<file path="src/rtl/aes_sub_bytes_serial.sv">
// Multi-cycle AES SubBytes/InvSubBytes engine: a 128-bit state is substituted
// NUM_SBOX bytes per cycle through a small bank of shared S-box lookups.

module aes_sbox_lut (
  input  logic       i_inv,
  input  logic [7:0] i_byte,
  output logic [7:0] o_byte
);
  localparam logic [7:0] INV_EXP = 8'hFE;  // a^254 == a^-1 in GF(2^8)

  function automatic logic [7:0] gf_mul(input logic [7:0] a, input logic [7:0] b);
    logic [7:0] p;
    logic [7:0] x;
    p = 8'h00;
    x = a;
    for (int i = 0; i < 8; i++) begin
      if (b[i]) p = p ^ x;
      x = {x[6:0], 1'b0} ^ (x[7] ? 8'h1b : 8'h00);
    end
    return p;
  endfunction

  function automatic logic [7:0] gf_inv(input logic [7:0] a);
    logic [7:0] r;
    r = 8'h01;
    for (int i = 7; i >= 0; i--) begin
      r = gf_mul(r, r);
      if (INV_EXP[i]) r = gf_mul(r, a);
    end
    return r;
  endfunction

  function automatic logic [7:0] rotl(input logic [7:0] x, input int n);
    logic [15:0] t;
    t = {x, x} << n;
    return t[15:8];
  endfunction

  logic [7:0] w_pre;
  logic [7:0] w_ginv;

  // Forward: inverse then affine. Inverse: inverse-affine then inverse.
  // Both directions share one field inverter.
  always_comb begin
    w_pre  = i_inv ? (rotl(i_byte, 1) ^ rotl(i_byte, 3) ^ rotl(i_byte, 6) ^ 8'h05) : i_byte;
    w_ginv = gf_inv(w_pre);
    o_byte = i_inv ? w_ginv
                   : (w_ginv ^ rotl(w_ginv, 1) ^ rotl(w_ginv, 2) ^ rotl(w_ginv, 3) ^ rotl(w_ginv, 4) ^ 8'h63);
  end
endmodule

module aes_sub_bytes_serial #(
  parameter int NUM_SBOX = 1
) (
  input  logic         clk_i,
  input  logic         rst_i,
  input  logic         op_i,
  input  logic         in_valid_i,
  output logic         in_ready_o,
  input  logic [127:0] data_i,
  output logic         out_valid_o,
  input  logic         out_ready_i,
  output logic [127:0] data_o,
  output logic         busy_o
);
  localparam int G     = 16 / NUM_SBOX;
  localparam int CNT_W = (G > 1) ? $clog2(G) : 1;

  generate
    if (NUM_SBOX != 1 && NUM_SBOX != 2 && NUM_SBOX != 4 && NUM_SBOX != 8 && NUM_SBOX != 16) begin : g_bad_num_sbox
      $error("aes_sub_bytes_serial: NUM_SBOX must be 1, 2, 4, 8 or 16");
    end
  endgenerate

  typedef enum logic [1:0] {S_IDLE, S_RUN, S_DONE} state_t;

  state_t                     r_state, w_state_nxt;
  logic [127:0]               r_data;
  logic                       r_op;
  logic [CNT_W-1:0]           r_cnt;
  logic                       w_last;
  logic                       w_accept;
  logic [NUM_SBOX-1:0][7:0]   w_lut_in;
  logic [NUM_SBOX-1:0][7:0]   w_lut_out;
  logic [127:0]               w_data_sub;

  assign w_last   = (r_cnt == CNT_W'(G - 1));
  assign w_accept = (r_state == S_IDLE) && in_valid_i;

  always_ff @(posedge clk_i) begin
    if (rst_i) r_state <= S_IDLE;
    else       r_state <= w_state_nxt;
  end

  always_comb begin
    w_state_nxt = r_state;
    case (r_state)
      S_IDLE:  if (in_valid_i)  w_state_nxt = S_RUN;
      S_RUN:   if (w_last)      w_state_nxt = S_DONE;
      S_DONE:  if (out_ready_i) w_state_nxt = S_IDLE;
      default:                  w_state_nxt = S_IDLE;
    endcase
  end

  // Handshake outputs are masked by reset combinationally.
  always_comb begin
    in_ready_o  = (r_state == S_IDLE) && !rst_i;
    out_valid_o = (r_state == S_DONE) && !rst_i;
    busy_o      = (r_state != S_IDLE);
    data_o      = r_data;
  end

  always_ff @(posedge clk_i) begin
    if (rst_i) begin
      r_data <= '0;
      r_op   <= 1'b0;
      r_cnt  <= '0;
    end else if (w_accept) begin
      r_data <= data_i;
      r_op   <= op_i;
      r_cnt  <= '0;
    end else if (r_state == S_RUN) begin
      r_data <= w_data_sub;
      r_cnt  <= w_last ? '0 : r_cnt + 1'b1;
    end
  end

  // Byte k belongs to group k/NUM_SBOX and lane k%NUM_SBOX.
  always_comb begin
    w_lut_in = '0;
    for (int k = 0; k < 16; k++)
      if (r_cnt == CNT_W'(k / NUM_SBOX)) w_lut_in[k % NUM_SBOX] = r_data[8*k +: 8];
  end

  always_comb begin
    w_data_sub = r_data;
    for (int k = 0; k < 16; k++)
      if (r_cnt == CNT_W'(k / NUM_SBOX)) w_data_sub[8*k +: 8] = w_lut_out[k % NUM_SBOX];
  end

  generate
    for (genvar j = 0; j < NUM_SBOX; j++) begin : g_lane
      aes_sbox_lut u_lut (
        .i_inv  (r_op),
        .i_byte (w_lut_in[j]),
        .o_byte (w_lut_out[j])
      );
    end
  endgenerate
endmodule

</file>
<file path="config.mk">
export PLATFORM = asap7
export DESIGN_NAME = aes_sub_bytes_serial
export DESIGN_NICKNAME = d
export VERILOG_FILES = /design/src/rtl/aes_sub_bytes_serial.sv
export SDC_FILE = /design/constraint.sdc
export NUM_CORES = 1
export LEC_CHECK = 0
export BUFFER_PORTS_ARGS = -buffer_cell BUFx2_ASAP7_75t_R
export CORE_MARGIN = 1.2
export CORE_UTILIZATION = 35
export CORNER = BC
export DETAILED_ROUTE_END_ITERATION = 8
export PLACE_DENSITY = 0.54
export SKIP_LAST_GASP = 1
export SLEW_MARGIN = 20
export SYNTH_ARGS = -nofsm -noshare
export SYNTH_HDL_FRONTEND = slang
export SYNTH_SLANG_ARGS = --single-unit
</file>
<file path="constraint.sdc">
# times in ps, capacitances in fF
create_clock -name clk_i -period 2350 [get_ports clk_i]
set_input_delay 470 -clock clk_i [delete_from_list [all_inputs] [get_ports clk_i]]
set_output_delay 470 -clock clk_i [all_outputs]
set_load 10 [all_outputs]
</file>
* After elaboration in Yosys (flattened, before gate mapping)
Cells that the tools add are included.
** Operators by class
- Add/subtract/negate cells :: 1
- Eq/ne operators :: 20
- Multiplexer cells :: 244
- Bitwise logic cells :: 197
- Reductions and logical operators :: 42
** Operator list (number)
- 8-bit bitwise XOR :: 188
- 8-bit 2-to-1 mux :: 139
- 5-bit 2-to-1 mux :: 92
- 128-bit 2-to-1 mux :: 2
- 2-bit nonzero test :: 18
- 4-bit equality test, second input constant :: 8
- 2-bit AND reduction :: 16
- 4-bit by 3-bit equality test with 1-bit output, second input constant :: 4
- 4-bit by 2-bit equality test with 1-bit output, second input constant :: 2
- 2-bit 2-to-1 mux :: 4
- 4-bit 2-to-1 mux :: 2
- 7-bit 2-to-1 mux :: 1
- 1-bit inverter, first input constant :: 7
- 6-bit 2-to-1 mux :: 1
- 2-bit inequality test, second input constant :: 3
- 2-bit one-hot mux with 3 select lines :: 1
- 4-bit by 1-bit adder with 4-bit output, second input constant :: 1
- 4-bit by 1-bit equality test with 1-bit output, second input constant :: 1
- 4-bit logical NOT :: 1
- 4-bit inverter :: 1
- 1-bit logical AND :: 3
- 3-bit 2-to-1 mux :: 1
- 3-bit AND reduction :: 1
- 2-bit by 1-bit equality test with 1-bit output, second input constant :: 1
- 6 further kinds :: 6
** Word-level totals
- Register bits after elaboration :: 135
- Input port bits :: 133
- Word-level logic and storage cells :: 523

* Logic depth before layout (Yosys ltp)
Gate-level depths: netlist (run 1).
- Word-level depth :: 246
- Mapped depth :: 84
- Gate-level depth less buffers :: 72

* By module
From an unflattened synthesis (run 1), not the netlist that was laid out.
** Second synthesis, totals
- Cells, all modules :: 2679
- Area total of the unflattened synthesis :: 321.241 um^2
** Modules (own cells, without submodules)
- aes_sbox_lut :: times used 1, cells each 1633, area an instance 198.507 um^2, sequential area each 0.000 um^2
- aes_sub_bytes_serial :: times used 1, cells each 1046, area an instance 122.734 um^2, sequential area each 39.366 um^2

* Worst setup path before layout (run 1)
Ideal clock, no wire load.
- Path type :: reg-to-reg
- Start :: register r_cnt[2]
- End :: register r_data[92], in the netlist data_o[92]
- Library setup time :: 15.0 ps
- Arrival :: 1827.6 ps
- Path slack :: 507.4 ps
- Cell stages (with the launch flop) :: 78
- Path buffers :: 6
- Cells stage by stage :: DFFHQNx1 > BUFx2 > AND4x1 > AOI22x1 > AND5x1 > OA211x2 > BUFx3 > OR3x1 > NAND2x1 > AO211x2 > XNOR2x2 > AO221x1 > AO32x1 > XNOR2x1 > XNOR2x2 > XNOR2x2 > OA211x2 > AND4x1 > (+42 left out) > OR3x1 > AND3x1 > XOR2x2 > XNOR2x2 > XNOR2x1 > XNOR2x2 > XOR2x2 > XNOR2x1 > XNOR2x1 > XOR2x2 > INVx2 > OA222x2 > AND5x2 > XNOR2x1 > AO21x2 > BUFx6f > AO221x1 > AND2x2
** On the way
- Longest elaborated chain between the ends :: 238
** RTL lines
- start, declared :: RTL line 80 : logic [CNT_W-1:0] r_cnt;
- start signal, assigned :: RTL line 124 : r_cnt <= w_last ? '0 : r_cnt + 1'b1;
- 4-bit logical NOT :: RTL line 132 : if (r_cnt == CNT_W'(k / NUM_SBOX)) w_lut_in[k % NUM_SBOX] = r_data[8*k +: 8];
- 8-bit 2-to-1 mux (16 in series) :: RTL line 132
- 8-bit bitwise XOR (2 in series) :: RTL line 45 : w_pre = i_inv ? (rotl(i_byte, 1) ^ rotl(i_byte, 3) ^ rotl(i_byte, 6) ^ 8'h05) : i_byte;
- 2-bit inverter (no source line)
- 8-bit 2-to-1 mux :: RTL line 45
- 1-bit 2-to-1 mux :: RTL line 17 : if (b[i]) p = p ^ x;
- 2-bit 2-to-1 mux :: RTL line 17
- 3-bit 2-to-1 mux :: RTL line 17
- (+203 left out)
- 8-bit 2-to-1 mux :: RTL line 17
- 8-bit bitwise XOR :: RTL line 17
- 8-bit 2-to-1 mux :: RTL line 17
- 8-bit bitwise XOR (4 in series) :: RTL line 48 : : (w_ginv ^ rotl(w_ginv, 1) ^ rotl(w_ginv, 2) ^ rotl(w_ginv, 3) ^ rotl(w_ginv, 4) ^ 8'h63);
- 8-bit 2-to-1 mux :: RTL line 47 : o_byte = i_inv ? w_ginv
- 8-bit 2-to-1 mux :: RTL line 138 : if (r_cnt == CNT_W'(k / NUM_SBOX)) w_data_sub[8*k +: 8] = w_lut_out[k % NUM_SBOX];
- 128-bit 2-to-1 mux :: RTL line 122 : end else if (r_state == S_RUN) begin
- 128-bit 2-to-1 mux :: RTL line 118 : end else if (w_accept) begin
- end signal, assigned :: RTL line 119 : r_data <= data_i;
- end signal, assigned :: RTL line 123 : r_data <= w_data_sub;
- end, declared :: RTL line 78 : logic [127:0] r_data;
Parallel ways exist; a longest one is shown, timed or not. The select of a mux whose other input is x is not followed.
A chain may end at the register's enable or synchronous reset.

* Worst setup path in the final report (run 1)
- Start :: register r_cnt[0]
- End :: register r_data[127], in the netlist data_o[127]
** On the way
- Longest elaborated chain between the ends :: 238
** RTL lines (RTL line)
- 4-bit logical NOT :: 132
- 8-bit 2-to-1 mux (16 in series) :: 132
- 8-bit bitwise XOR (2 in series) :: 45
- 2-bit inverter (no source line)
- 8-bit 2-to-1 mux :: 45
- 1-bit 2-to-1 mux :: 17
- 2-bit 2-to-1 mux :: 17
- 3-bit 2-to-1 mux :: 17
- (+203 left out)
- 8-bit 2-to-1 mux :: 17
- 8-bit bitwise XOR :: 17
- 8-bit 2-to-1 mux :: 17
- 8-bit bitwise XOR (4 in series) :: 48
- 8-bit 2-to-1 mux :: 47
- 8-bit 2-to-1 mux :: 138
- 128-bit 2-to-1 mux :: 122
- 128-bit 2-to-1 mux :: 118
Parallel ways exist; a longest one is shown, timed or not. The select of a mux whose other input is x is not followed.

==> results of run 1 <==
[cell usage after synthesis (6+ instances only)]
library cell,n
AOI21x1,34
BUFx4,6
OA31x2,7
BUFx6f,12
AO221x1,55
AO211x2,9
AND2x2,405
DFFHQNx1,135
AOI22x1,18
OR3x1,99
NOR3x1,24
XNOR2x1,67
OR3x2,6
BUFx3,42
NAND3x1,17
OR2x2,57
OA222x2,7
AO22x1,41
NAND2x1,169
AO32x1,14
AND5x1,6
OR4x1,27
AND3x1,108
OAI21x1,41
AO21x1,264
INVx2,6
XNOR2x2,434
AND4x1,39
XOR2x2,78
NOR2x1,175
AOI211x1,30
OA211x2,61
BUFx2,113
OAI22x1,10
OA22x2,6
INVx1,167
BUFx4f,23
AO21x2,7
OA21x2,132
[registers in the layout, indices dropped and copies added (netlist names)]
name     flops
data_o     128
r_cnt        4
r_state      2
r_op         1
[path summary, 6_finish.rpt]
| kind | startpoint | end | depth (start not counted) |
|---|---|---|---|
| worst max-delay path | r_cnt[0] | data_o[127] | 72 |
| worst min register to register | r_state[1] | r_state[1] | 2 |
| worst min-delay path | r_state[1] | r_state[1] | 2 |
| worst max register to register | r_cnt[0] | data_o[127] | 72 |
[cell type report]
type / instances / area (um2)
Sequential cell: 135 / 39.4
Tap cell: 291 / 8.49
Timing Repair Buffer: 285 / 21.2
Fill cell: 5082 / 617
Clock inverter: 8 / 1.76
Clock buffer: 24 / 7.80
Inverter: 175 / 7.81
Multi-Input combinational cell: 2482 / 286
[logic make-up after synthesis]
kind of cell	after synthesis	share of synthesized area (%)
xor gates and xnor gates	584	27.0
and+or+nand+nor	1147	30.1
buffers and inverters	371	7.07
DFF	135	11.2
AOI/OAI and AO/OA	751	24.6
[per-layer routing]
layer / vias up / wire [um]
M2: 15500 / 4310
M7: - / 0
M5: 0 / 215
M4: 190 / 883
M3: 1549 / 5060
M6: 0 / 0
M1: 10300 / -
[per-stage QoR]
step                cell area [um2]  hold slack (ps)  cells  setup WS [ps]
floorplan                       350             52.9   2988            507
global placement                363             55.4   3368            154
detailed placement              363             55.7   3368            140
CTS                             373             56.2   3400            134
global route                    373             57.8   3400           35.2
finish                          373             57.4   3400            101
[critical path: cells and delay by family (launching register included)]
| kind | cells | cell delay [ps] |
|---|---|---|
| XOR/XNOR | 31 | 943 |
| AND/OR/NAND/NOR | 22 | 553 |
| flip-flops | 1 | 69 |
| AO/OA/AOI/OAI | 17 | 491 |
| buffers and inverters | 2 | 60 |
==> impl_metrics.py, run 1 <==
metrics = {
    "run_status": {
        "status": "finished clean",
    },
    "clock_network": {
        "cts_tree": "done",
        "numClockSinks": 135,
        "numCtsBuffers": 17,
        "postCtsSetupBuffers": 0,
        "cts-resized-gates": 0,
        "cts_hold_buf": 0,
        "clk_latency_ps": 72,
        "root_buffer": "BUFx8",
        "cts_buffer_depth": 2,
        "htree_levels": 4,
        "clkTransAtPathRegs_ps": 12,
    },
    "setup_path": {
        "cp.required_ps": 2397,
        "crit_path_max_incr_delay_ps": 69,
        "cp_common_cell": "XNOR2x2",
        "slowest_stage": "DFFHQNx1",
        "critPathCaptureType": "register",
        "crit_arrival_ps": 2296,
        "critPathMaxFanout": 43,
        "worstSetupPathType": "reg2reg",
        "r2r_slack_ps": 101,
        "start_kind": "register",
    },
    "yosys": {
        "synth_seq_cells": 135,
        "synthFlopType": "DFFHQNx1",
        "yosysWarningCount": 1,
        "synth_top_area_cell": "XNOR2x2",
        "avgSynthCellArea_um2": 0.117,
        "syn_area_um2": 350,
        "async_flop_share_pct": 0,
        "ys_types": 54,
        "syn_inst": 2988,
        "synth.top_cell.area_share_pct": 19.9,
        "yosysSeqAreaShare_pct": 11.2,
        "synth_nets": 3121,
        "ys_top_cells_by_area": "XNOR2x2 (20%), DFFHQNx1 (11%), AND2x2 (10%)",
    },
    "sta": {
        "min_period_ps": 2249,
        "finalSetupTns_ps": 0,
        "slew_headroom_pct": 26.2,
        "finClkSkew_ps": 19.5,
        "max_freq_ghz": 0.445,
        "finalSetupViolCount": 0,
        "post-route-period-util_pct": 95.7,
        "worstMarginPinSlew_ps": 236,
        "drv_slew": 0,
        "hold_viol": 0,
        "rsz0062_at_grt": "false",
    },
    "die": {
        "io-pin-count": 264,
        "num_rows": 116,
        "core-area_um2": 989,
        "initial_utilization_pct": 35.4,
        "die_area_mm2": 0.00116,
        "die_x_um": 34.0,
        "die_h_um": 34.0,
    },
    "drt": {
        "drt_pre_antenna_iters": 4,
        "avgRoutedWirePerCell_um": 3.08,
        "vias_per_cell": 8.08,
        "drtIter0Drc": 543,
        "drc": 0,
        "drt-total-wl_um": 10500,
        "antenna_left": 0,
        "num_vias": 27500,
    },
    "global_route": {
        "track_usage_pct": 10.5,
        "grt_pass1_vias": 23800,
        "gr-usage-m4_pct": 2.75,
        "grt_max_degree": 71,
        "grt_first_pass_wirelength_um": 15100,
        "grt_use_m3_pct": 21.3,
        "grt_overflow": 0,
        "grt-busiest-layer": "M2",
        "m2_usage_pct": 25.2,
    },
    "final_layout": {
        "final_common_cell": "XNOR2x2",
        "drive_above_1_share_pct": 50.1,
        "area_growth_pct": 6.38,
        "diodes": 0,
        "finalNetCount": 3229,
        "utilization_pct": 37.7,
        "layout.cells.most_common_list": "XNOR2x2 (434), AND2x2 (405), AO21x1 (264), BUFx2 (264), NOR2x1 (175)",
    },
    "place": {
        "gp_congestion": 0.597,
        "numPortBuffers": 263,
        "dp_hpwl_um": 7850,
    },
    "hold_path": {
        "hold_path_class": "reg2reg",
    },
    "flow_run": {
        "cap_violations": 0,
    },
}
Power of run 1 is not shown: default switching activity piles up to over one toggle a cycle in this logic, so the estimate is an artifact.
==> inputs of run 2 (changes only) <==
PLACE_DENSITY = not set   (was 0.54)
PLACE_DENSITY_LB_ADDON = 0.15   (was not set)
SLEW_MARGIN = 0   (was 20)
==> impl_metrics.py, run 2 (synthesis gave the netlist of run 1 again) <==
metrics = {
    "run_status": {
        "status": "finished clean",
    },
    "hold_path": {
        "hold_path_class": "reg2reg",
    },
    "clock_network": {
        "cts_buffer_depth": 2,
        "cts-resized-gates": 0,
        "clkTransAtPathRegs_ps": 11,
        "clk_latency_ps": 76,
        "cts_hold_buf": 0,
        "numCtsBuffers": 17,
        "postCtsSetupBuffers": 0,
        "root_buffer": "BUFx8",
        "numClockSinks": 135,
        "htree_levels": 4,
        "cts_tree": "done",
    },
    "drt": {
        "drc": 0,
        "vias_per_cell": 8.17,
        "avgRoutedWirePerCell_um": 3.10,
        "drt-total-wl_um": 10500,
        "antenna_left": 0,
        "drt_pre_antenna_iters": 4,
        "drtIter0Drc": 540,
        "num_vias": 27800,
    },
    "sta": {
        "finalSetupViolCount": 0,
        "min_period_ps": 2215,
        "slew_headroom_pct": 23.2,
        "max_freq_ghz": 0.452,
        "finClkSkew_ps": 25.1,
        "layout_setup_ws_ps": 135,
        "post-route-period-util_pct": 94.2,
        "finalSetupTns_ps": 0,
        "rsz0062_at_grt": "false",
        "worstMarginPinSlew_ps": 246,
        "drv_slew": 0,
        "hold_viol": 0,
    },
    "final_layout": {
        "utilization_pct": 37.6,
        "stdcell_count": 3401,
        "final_common_cell": "XNOR2x2",
        "drive_above_1_share_pct": 50.2,
        "layout.cells.most_common_list": "XNOR2x2 (434), AND2x2 (405), AO21x1 (264), BUFx2 (263), NOR2x1 (175)",
        "diodes": 0,
        "finalNetCount": 3230,
        "area_growth_pct": 6.28,
        "largest_reg_flops": 128,
    },
    "die": {
        "die_h_um": 34.0,
        "die_x_um": 34.0,
        "initial_utilization_pct": 35.4,
        "num_rows": 116,
        "core-area_um2": 989,
        "die_area_mm2": 0.00116,
        "io-pin-count": 264,
    },
    "global_route": {
        "grt_first_pass_wirelength_um": 15200,
        "grt_overflow": 0,
        "grt_max_degree": 81,
        "grt_pass1_vias": 25000,
        "track_usage_pct": 10.6,
    },
    "setup_path": {
        "cp_common_cell": "XNOR2x2",
        "crit_path_max_incr_delay_ps": 81,
        "critPathMaxFanout": 36,
        "worstSetupPathType": "reg2reg",
        "slowest_stage": "DFFHQNx1",
        "cp.required_ps": 2398,
        "crit_arrival_ps": 2263,
        "critPathCaptureType": "register",
        "start_kind": "register",
    },
    "flow_run": {
        "cap_violations": 0,
    },
    "place": {
        "dp_hpwl_um": 7950,
        "gp_congestion": 0.600,
        "place_ws_ps": 150,
        "place_inst": 3369,
        "numPortBuffers": 263,
    },
}
## run 2: stage by stage
step,hold slack (ps),area (um2)
6_report,56.7,372
5_1_grt,57.8,372
2_1_floorplan,52.9,350
3_3_place_gp,54.9,363
4_1_cts,55.8,372
3_5_place_dp,55.1,363
## run 2: worst paths after layout
check | start | end | slack [ps] | cells after the start
setup / recovery | r_cnt[0] | data_o[92] | 135 | 72
setup reg to reg | r_cnt[0] | data_o[92] | 135 | 72
hold reg to reg | r_state[1] | r_state[1] | 57 | 2
hold / removal | r_state[1] | r_state[1] | 57 | 2
## run 2: final cells by class
class                   instances  area, um2
fillers                      4931        617
multi-input cells            2482        286
flip-flops and latches        135       39.4
repair buffers                286       21.4
well taps                     291       8.49
inverters                     175       7.81
clock buffers                  23       7.41
clock inverters                 9       1.66
## run 2: critical path: cells and delay by family, from the launching register on
kind | cells | cell delay [ps]
xor+xnor | 34 | 1025
compound gates | 16 | 474
simple gates | 19 | 473
flops | 1 | 81
buf+inv | 3 | 68
## run 2: metal layers
metal	wire length (um)	global-route usage [%]	part of all wire, %	vias to the layer above
M2	4200	24.5	40	15700
M6	0	0	0	0
M5	247	1.86	2.3	2
M1	-	-	-	10300
M7	0	0	0	-
M4	812	2.17	7.7	210
M3	5280	22.4	50	1643
Power of run 2 is left out for the same reason.
==> inputs of run 3 (changes only) <==
PLACE_DENSITY = 0.52   (was not set)
PLACE_DENSITY_LB_ADDON = not set   (was 0.15)
SKIP_CTS_REPAIR_TIMING = 1   (was not set)
==> impl_metrics.py, run 3 (synthesis gave the netlist of run 1 again) <==
metrics = {
    "drt": {
        "wl_m2_um": 4210,
        "drt-total-wl_um": 10300,
        "antenna_left": 0,
        "dr_wl_m4_um": 797,
        "drt_pre_antenna_iters": 4,
        "num_vias": 27700,
        "drtIter0Drc": 512,
        "m3_length_um": 5090,
        "avgRoutedWirePerCell_um": 3.03,
        "vias_per_cell": 8.14,
        "drc": 0,
    },
    "sta": {
        "slew_headroom_pct": 28.3,
        "min_period_ps": 2237,
        "rsz0062_at_grt": "false",
        "max_freq_ghz": 0.447,
        "post-route-period-util_pct": 95.2,
        "finClkSkew_ps": 16.4,
        "finalSetupViolCount": 0,
        "worstMarginPinSlew_ps": 229,
        "drv_slew": 0,
        "finalSetupTns_ps": 0,
        "hold_viol": 0,
    },
    "clock_network": {
        "htree_levels": 4,
        "clk_latency_ps": 68,
        "cts_tree": "done",
        "clkTransAtPathRegs_ps": 11,
        "root_buffer": "BUFx8",
        "cts_buffer_depth": 2,
        "numCtsBuffers": 17,
        "numClockSinks": 135,
    },
    "final_layout": {
        "ff_latch_area_um2": 39.4,
        "drive_above_1_share_pct": 50.1,
        "largest_reg_flops": 128,
        "diodes": 0,
        "finalNetCount": 3229,
        "fillers": 4991,
        "layout.cells.most_common_list": "XNOR2x2 (434), AND2x2 (405), AO21x1 (264), BUFx2 (264), NOR2x1 (175)",
        "multiInputGateArea_um2": 286,
        "final_common_cell": "XNOR2x2",
        "area_growth_pct": 6.22,
    },
    "hold_path": {
        "hold_path_class": "reg2reg",
        "holdPathStages": 2,
    },
    "flow_run": {
        "cap_violations": 0,
    },
    "setup_path": {
        "critPathCaptureType": "register",
        "crit_path_max_incr_delay_ps": 77,
        "cp.required_ps": 2395,
        "crit_arrival_ps": 2282,
        "worstSetupPathType": "reg2reg",
        "critPathMaxFanout": 41,
        "crit_family": "XOR/XNOR gates",
        "cp_common_cell": "XNOR2x2",
        "worst-path-buf-inv": 4,
        "crit_cells": 72,
        "slowest_stage": "INVx1",
        "ff2ff_path_depth": 72,
        "start_kind": "register",
    },
    "global_route": {
        "grt_first_pass_wirelength_um": 14800,
        "grt_max_degree": 140,
        "gr-usage-m4_pct": 2.27,
        "m2_usage_pct": 24.5,
        "grt_overflow": 0,
        "grt_pass1_vias": 24300,
        "grt-busiest-layer": "M2",
        "grt_use_m3_pct": 21.2,
        "track_usage_pct": 10.2,
    },
    "place": {
        "numPortBuffers": 263,
        "gp_congestion": 0.593,
        "dp_hpwl_um": 7750,
    },
    "run_status": {
        "status": "finished clean",
    },
    "die": {
        "core-area_um2": 989,
        "die_x_um": 34.0,
        "die_h_um": 34.0,
        "num_rows": 116,
        "die_area_mm2": 0.00116,
        "initial_utilization_pct": 35.4,
        "io-pin-count": 264,
    },
}
## run 3: changes by cell type in the layout (fill, tap and decap cells not counted), sizes merged
cell     change
CKINVDC      +1
BUF          -2
## run 3: per-stage QoR
stage	instance area [um2]	hold WS (ps)	cells	setup slack (ps)	utilization, %
after detailed placement	363	56.0	3367	161	36.7
after global routing	372	58.7	3400	61.5	37.6
after global placement	363	55.0	3367	170	36.7
after floorplan	350	52.9	2988	507	-
after CTS	372	56.4	3399	157	37.6
final	372	57.0	3400	113	37.6
## run 3: final timing paths
| kind | slack [ps] | start | end |
|---|---|---|---|
| max | 113 | r_cnt[1] | data_o[92] |
| min | 57 | r_state[1] | r_state[1] |
| max reg2reg | 113 | r_cnt[1] | data_o[92] |
| min reg2reg | 57 | r_state[1] | r_state[1] |
## run 3: cell type report
type                       instances  area share [%]
inverter                         175            2.10
timing repair buffer             285            5.77
sequential                       135            10.6
tap                              291            2.28
multi-input combinational       2482            76.9
clock buffer                      22            1.83
clock inverter                    10           0.529
## run 3: tightest hold or removal path, stage by stage (launching register included)
cell	delay [ps]
DFFHQNx1	45
OR3x1	16
AOI21x1	7
## run 3: layer usage
metal  part of all wire [%]  vias up
M3                       49     1609
M6                        0        0
M5                      1.8        0
M2                       41    15600
M4                      7.7      180
M1                        -    10300
M7                        0        -
Power of run 3 is left out for the same reason.
